[config.mk]
export PLATFORM = asap7
export DESIGN_NAME = cmd_sequencer
export DESIGN_NICKNAME = d
export VERILOG_FILES = /design/src/rtl/cmd_sequencer.sv
export SDC_FILE = /design/constraint.sdc
export NUM_CORES = 1
export LEC_CHECK = 0
export BUFFER_PORTS_ARGS = -buffer_cell BUFx2_ASAP7_75t_R
export CAP_MARGIN = 20
export CORE_MARGIN = 0.75
export CORE_UTILIZATION = 30
export CORNER = WC
export DETAILED_ROUTE_END_ITERATION = 7
export SYNTH_ARGS = -nofsm -noshare
export SYNTH_HDL_FRONTEND = slang
export SYNTH_SLANG_ARGS = --single-unit
[constraint.sdc]
# times in ps, capacitances in fF
create_clock -name i_clk -period 895 [get_ports i_clk]
set_clock_uncertainty 20 [all_clocks]
set_input_delay 179 -clock i_clk [delete_from_list [all_inputs] [get_ports i_clk]]
set_output_delay 179 -clock i_clk [all_outputs]
set_load 1 [all_outputs]
[src/rtl/cmd_sequencer.sv]
// Button front-end for the counter/display datapath: debounce, press arbitration,
// a small command FIFO and a one-command-per-tick issue sequencer.
`timescale 1ns/1ps
module cmd_sequencer #(
  parameter int unsigned p_debounce   = 16,
  parameter int unsigned p_fifo_depth = 4
) (
  input  logic       i_clk,
  input  logic       reset,
  input  logic       tick,
  input  logic       btn_set,
  input  logic       btn_left2,
  input  logic       btn_right1,
  input  logic       btn_dcrm,
  input  logic       btn_pause,
  input  logic       btn_nsyst,
  output logic       set,
  output logic       shift_left2,
  output logic       shift_right1,
  output logic       dcrm,
  output logic       input_pause,
  output logic       nsyst,
  output logic       busy,
  output logic [2:0] fifo_level,
  output logic       overflow
);

  localparam int unsigned NBTN  = 6;
  localparam int unsigned CNT_W = $clog2(p_debounce + 1);
  localparam int unsigned PTR_W = $clog2(p_fifo_depth);
  localparam int unsigned LVL_W = PTR_W + 1;

  localparam logic [1:0] S_IDLE = 2'd0;
  localparam logic [1:0] S_ARM  = 2'd1;
  localparam logic [1:0] S_GAP  = 2'd2;

  // Bit order: 0 set, 1 left2, 2 right1, 3 dcrm, 4 pause, 5 nsyst
  logic [NBTN-1:0]  w_btn_raw;
  logic [NBTN-1:0]  r_sync1, r_sync2, r_deb, r_deb_d;
  logic [CNT_W-1:0] r_cnt [NBTN];
  logic [NBTN-1:0]  w_press;

  logic             r_pause, r_nsyst, r_ovf;
  logic [3:0]       r_pend, w_grant, w_pend_next;
  logic [1:0]       w_wr_cmd;
  logic             w_wr, w_ovf;

  logic [1:0]       r_mem [p_fifo_depth];
  logic [PTR_W-1:0] r_wptr, r_rptr;
  logic [LVL_W-1:0] r_count;
  logic             w_full, w_empty, w_pop;

  logic [1:0]       r_state, w_state_next;
  logic [1:0]       r_cmd, w_cmd_next;
  logic [3:0]       r_lines, w_lines_next;
  logic             r_busy;

  assign w_btn_raw = {btn_nsyst, btn_pause, btn_dcrm, btn_right1, btn_left2, btn_set};
  assign w_press   = r_deb & ~r_deb_d;

  // Synchronize, then flip the debounced level after p_debounce stable cycles
  always_ff @(posedge i_clk) begin
    if (reset) begin
      r_sync1 <= '0;
      r_sync2 <= '0;
      r_deb   <= '0;
      r_deb_d <= '0;
      for (int i = 0; i < NBTN; i++) r_cnt[i] <= '0;
    end else begin
      r_sync1 <= w_btn_raw;
      r_sync2 <= r_sync1;
      r_deb_d <= r_deb;
      for (int i = 0; i < NBTN; i++) begin
        if (r_sync2[i] != r_deb[i]) begin
          if (r_cnt[i] == CNT_W'(p_debounce - 1)) begin
            r_deb[i] <= r_sync2[i];
            r_cnt[i] <= '0;
          end else begin
            r_cnt[i] <= r_cnt[i] + CNT_W'(1);
          end
        end else begin
          r_cnt[i] <= '0;
        end
      end
    end
  end

  assign w_full  = (r_count == LVL_W'(p_fifo_depth));
  assign w_empty = (r_count == '0);

  // Fixed-priority pick of one pending command per cycle while the FIFO has room
  always_comb begin
    w_grant  = '0;
    w_wr_cmd = 2'd0;
    if (!w_full) begin
      if (r_pend[0]) begin
        w_grant[0] = 1'b1;
        w_wr_cmd   = 2'd0;
      end else if (r_pend[1]) begin
        w_grant[1] = 1'b1;
        w_wr_cmd   = 2'd1;
      end else if (r_pend[2]) begin
        w_grant[2] = 1'b1;
        w_wr_cmd   = 2'd2;
      end else if (r_pend[3]) begin
        w_grant[3] = 1'b1;
        w_wr_cmd   = 2'd3;
      end
    end
    w_wr        = |w_grant;
    w_pend_next = (r_pend & ~w_grant) | w_press[3:0];
    w_ovf       = |(w_press[3:0] & r_pend & ~w_grant);
  end

  always_ff @(posedge i_clk) begin
    if (reset) begin
      r_pend  <= '0;
      r_ovf   <= 1'b0;
      r_pause <= 1'b0;
      r_nsyst <= 1'b0;
    end else begin
      r_pend <= w_pend_next;
      if (w_ovf)      r_ovf   <= 1'b1;
      if (w_press[4]) r_pause <= ~r_pause;
      if (w_press[5]) r_nsyst <= ~r_nsyst;
    end
  end

  // Payload storage needs no reset; occupancy and pointers define validity
  always_ff @(posedge i_clk) begin
    if (w_wr) r_mem[r_wptr] <= w_wr_cmd;
  end

  always_ff @(posedge i_clk) begin
    if (reset) begin
      r_wptr  <= '0;
      r_rptr  <= '0;
      r_count <= '0;
    end else begin
      if (w_wr)  r_wptr <= r_wptr + PTR_W'(1);
      if (w_pop) r_rptr <= r_rptr + PTR_W'(1);
      case ({w_wr, w_pop})
        2'b10:   r_count <= r_count + LVL_W'(1);
        2'b01:   r_count <= r_count - LVL_W'(1);
        default: r_count <= r_count;
      endcase
    end
  end

  // Issue FSM: a tick is only honoured once the line has been up for a full cycle
  always_comb begin
    w_state_next = r_state;
    w_pop        = 1'b0;
    case (r_state)
      S_IDLE: if (!w_empty && !r_pause) begin
        w_pop        = 1'b1;
        w_state_next = S_ARM;
      end
      S_ARM:   if (tick) w_state_next = S_GAP;
      S_GAP:   w_state_next = S_IDLE;
      default: w_state_next = S_IDLE;
    endcase
    w_cmd_next   = w_pop ? r_mem[r_rptr] : r_cmd;
    w_lines_next = '0;
    if (w_state_next == S_ARM) w_lines_next[w_cmd_next] = 1'b1;
  end

  always_ff @(posedge i_clk) begin
    if (reset) begin
      r_state <= S_IDLE;
      r_cmd   <= 2'd0;
      r_lines <= '0;
      r_busy  <= 1'b0;
    end else begin
      r_state <= w_state_next;
      r_cmd   <= w_cmd_next;
      r_lines <= w_lines_next;
      r_busy  <= (w_state_next != S_IDLE);
    end
  end

  assign set          = r_lines[0];
  assign shift_left2  = r_lines[1];
  assign shift_right1 = r_lines[2];
  assign dcrm         = r_lines[3];
  assign input_pause  = r_pause;
  assign nsyst        = r_nsyst;
  assign busy         = r_busy;
  assign fifo_level   = 3'(r_count);
  assign overflow     = r_ovf;

endmodule
**Yosys cells after proc, flatten, opt, wreduce, memory -nomap -nowiden**

Memory sizes are Yosys's and may differ from the RTL's. A register that Yosys moved wholly into a read port is not among the register bits.
Cells that the tools add are included.

- Bitwise operators: 28
- Eq/ne operators: 17
- Order comparisons: 2
- $add $sub $neg: 10
- Mux-type cells: 112
- Reductions and logical operators: 17

Operator list:

| kind | number |
|---|---|
| $mux W5 | 18 |
| $mux W1 | 78 |
| $add A5 B1 Y5 const B | 6 |
| $eq A5 B4 Y1 const B | 6 |
| $mux W2 | 11 |
| $or A1 B1 Y1 | 18 |
| $and A4 B4 Y4 | 3 |
| $reduce_and A2 Y1 | 6 |
| $reduce_or A4 Y1 | 2 |
| $and A6 B6 Y6 | 1 |
| $eq A2 B1 Y1 const B | 3 |
| $ne A1 B1 Y1 | 6 |
| $not A6 Y6 | 1 |
| $pmux W3 S2 | 1 |
| $add A2 B1 Y2 const B | 2 |
| $mux W4 | 1 |
| $not A4 Y4 | 1 |
| $or A4 B4 Y4 | 1 |
| $pmux W2 S2 | 1 |
| $reduce_bool A2 Y1 | 2 |
| $add A3 B1 Y3 const B | 1 |
| $eq A3 B3 Y1 const B | 1 |
| $logic_not A3 Y1 | 1 |
| $lt A2 B3 Y1 const B | 1 |
| 10 further kinds | 14 |

- Memories: 2
- Bits in writable memories: 38
- Logic and storage cells: 208
- Output and inout port bits: 11
- Register bits after elaboration: 47
- Input bits: 9

Memory list:

| memory | words | width | read ports | clocked after Yosys merged registers in | wr ports | RTL line | RTL |
|---|---|---|---|---|---|---|---|
| r_cnt | 6 | 5 | 6 | 0 | 6 | 40 | `logic [CNT_W-1:0] r_cnt [NBTN];` |
| r_mem | 4 | 2 | 1 | 1 | 1 | 48 | `logic [1:0] r_mem [p_fifo_depth];` |

**Logic depth before layout (Yosys ltp)**

- Depth in word-level cells: 10
- Depth in mapped cells: 7
- Gate-level depth less buffers: 5

**Worst setup path after synthesis**

OpenSTA, ideal clock, no wires.

- Path type: in2reg
- From: input port reset
- To: register r_count[2], in the netlist fifo_level[2]
- Data required time: 845.0 ps
- Buffers on the path: 3
- Arrival: 398.1 ps
- Stages: 5
- Library setup time: 30.0 ps
- Path slack: 446.9 ps
- Cells stage by stage: BUFx2 > INVx1 > BUFx2 > BUFx2 > AND4x1

RTL lines:

| item | RTL line | RTL |
|---|---|---|
| start: declaration | 9 | `input logic reset,` |
| end signal: assignment | 143 | `2'b10: r_count <= r_count + LVL_W'(1);` |
| end signal: assignment | 144 | `2'b01: r_count <= r_count - LVL_W'(1);` |
| end signal: assignment | 145 | `default: r_count <= r_count;` |
| end: declaration | 50 | `logic [LVL_W-1:0] r_count;` |

No word-level cell between the ends.

**Worst setup path in the final report**

- From: register r_count[2], in the netlist fifo_level[2]
- To: output port fifo_level[2]

RTL lines:

| item | RTL line | RTL |
|---|---|---|
| end: declaration | 24 | `output logic [2:0] fifo_level,` |

No word-level cell between the ends.

==> results by group <==
Clocking
  • CTS resizes: 0
  • CTS Buf Count: 9
  • Hold buffer count at CTS: 0
  • Postcts setup bufs: 0
  • CTS tree: built
  • Insertion delay to the later sink of the worst-skew pair: 93 ps
  • Clock root buffer: BUFx4
  • CTS Buffer Depth: 2
  • Clk sinks: a little under 90
  • H-tree depth: 3
  • Clk pin slew, worst setup/hold paths: 37 ps

Worst hold path
  • Min-delay src: r_sync1[5]$_SDFF_PP0_
  • Hold Crit Class: reg -> reg

Detailed routing
  • DRC: 0
  • Antenna viol nets, final: 0
  • Via count: between 2000 and 3000
  • Detailed Routing Iterations Pass 1: 3
  • Routed vias/inst: 5.80
  • Total wire length: 659 um
  • Wirelength per Cell: 1.40 um
  • Iter 0 DRT Violations: 41

Yosys
  • Synthesized instance count: between 300 and 400
  • Post-synth top cells: DFFHQNx1, AND3x1, INVx1
  • Seq/Total Area, Yosys: 50.4%
  • Ys Warns: 1
  • Syn Area/Cell: about 0.14 sq um
  • Synth top area cells: DFFHQNx1, AND3x1, OAI21x1
  • Unique masters post-synth: 31
  • Ys flop type: DFFHQNx1
  • Share of the synthesized area in the top cell type: roughly half
  • Top-count cell post-synth: DFFHQNx1
  • Ys async rst share: 0%
  • Net Count, Synth: 366
  • Synth area leader: DFFHQNx1
  • Mapped Area: around 50 sq um
  • Register bit total from synthesis: 87

Timing
  • Final setup viols: 0
  • Final hold viol count: 0
  • Setup TNS: 0 ps
  • Min cycle time layout: 498 ps
  • Fin worst setup slack: 397 ps
  • Slew Viols, Final: 0
  • Worst hold slack: 47.4 ps
  • FMAX: 2010 MHz
  • Slew headroom: between 20 and 25%
  • RSZ-0062 raised after global routing: false
  • Worst-Margin Slew: 254 ps
  • Final period utilization: 55.7%

Worst setup path
  • Buf/Inv on CP: 2
  • Crit path largest cell delay: roughly 150 ps
  • Arr. time, crit path: 299 ps
  • CP delay by family, top: flip-flops
  • Crit path from: fifo_level[2]$_SDFFE_PP0P_
  • Worst path slowest cell: DFFHQNx1
  • CP startpoint kind: register
  • Crit Path Category: reg -> out
  • Crit-path max FO: 8
  • Reg-to-Reg Start: fifo_level[2]$_SDFFE_PP0P_
  • Crit. End Element: output port
  • CP required: between 600 and 700 ps
  • Crit-path cells: INVx8 > BUFx2

Layout
  • Core Util, Final: around a third
  • Cell area after layout: roughly 55 sq um
  • Final Non-Filler Cells: 472
  • Area growth syn-to-layout: 9.13%
  • Layout cell share with drive strength beyond 1: 28.8%
  • Antenna diodes: 0
  • Nets: 382

Power
  • Tot Pwr: 0.204 mW
  • Peak VDD IR: 1110 uV
  • Pwr per Cell Area: 3710 mW/mm^2
  • Leak pwr: 693 nW

Die
  • Die width: 14.4 um
  • Die height: 14.4 um
  • Rows: 47
  • Top-Level Pins: 20
  • Core box area: approximately 160 sq um
  • Die ar.: 209 sq um
  • Initial Util: a little under a third

Place
  • Placed insts: 456
  • DP Wirelength: 469 um
  • DP Worst Slack: 312 ps
  • Placement Cell Area: 53.1 sq um
  • Final Wtd Congestion: 0.522
  • IO Port Bufs: 19

Global routing
  • Pin count of the biggest net entering global routing: 50
  • Number of global-route vias before repair: between 2000 and 3000
  • Tot GR Track Use: 4.15%
  • First-pass GRT wire length: 1.14 mm
  • Global route overflow: 0

Outcome
  • Outcome: complete, no violations

Job
  • Max_cap viols: 0
[state kept, by name (all words and copies together) (netlist names), 3 cells and up, named ones only]
name / count
fifo_level: 3
r_cnt: 30
r_deb: 6
r_deb_d: 6
r_lines: 4
r_mem: 8
r_pend: 4
r_sync1: 6
r_sync2: 6
[placed cells by master (no fill, tap or decap), types with 9 or more instances in the layout]
cell type  instances
NOR2x1            17
AND3x1            44
DFFHQNx1          87
XOR2x2            12
OA21x2            13
INVx1             40
BUFx4              9
BUFx2             19
OR3x1             24
NAND2x1           20
OAI21x1           20
AND2x2            26
[layout make-up]
cell class	count	area [sq um]
repair buffers	19	1.39
multi-input cells	214	21.6
inverters	42	1.95
clock inverters	3	0.262
clock buffers	13	1.56
well taps	94	2.74
flip-flops and latches	87	25.4
fillers	739	109
[final timing paths]
kind / endpoint / slack [ps] / depth (start not counted)
min: r_sync2[5]$_SDFF_PP0_ / 47 / 1
max reg2reg: r_mem[1][0]$_DFFE_PP_ / 458 / 5
min reg2reg: r_sync2[5]$_SDFF_PP0_ / 47 / 1
max: fifo_level[2] / 397 / 2
[cells by family (layout without fill, tap and decap cells)]
kind of cell	after synthesis	after routing	share of synthesized area, %
buffers and inverters	56	77	6.58
DFF	87	87	50.4
xor gates and xnor gates	16	16	5.10
and+or+nand+nor	143	143	25.2
AOI/OAI and AO/OA	55	55	12.7
[metal layers]
layer  part of all wire (%)  wire [um]  global-route usage [%]
M5                      2.7         18                    1.54
M6                        0          0                       0
M2                       47        310                    9.59
M4                      4.7         31                    1.63
M3                       45        299                    7.62
M7                        0          0                       0
[report_power, final]
part | internal, mW | total [mW] | switching [mW]
Sequential | 0.101 | 0.106 | 0.00577
Clock | 0.0261 | 0.0559 | 0.0298
Combinational | 0.0212 | 0.0413 | 0.0197
Total | 0.148 | 0.204 | 0.0553
[worst register-to-register path, stage by stage, from the launching register on]
cell and delay [ps]:
DFFHQNx1 145, INVx8 27, AO33x2 95, OR3x1 73
NAND2x1 24, OA21x2 34
Note: power is estimated with default switching activity, not from simulation.
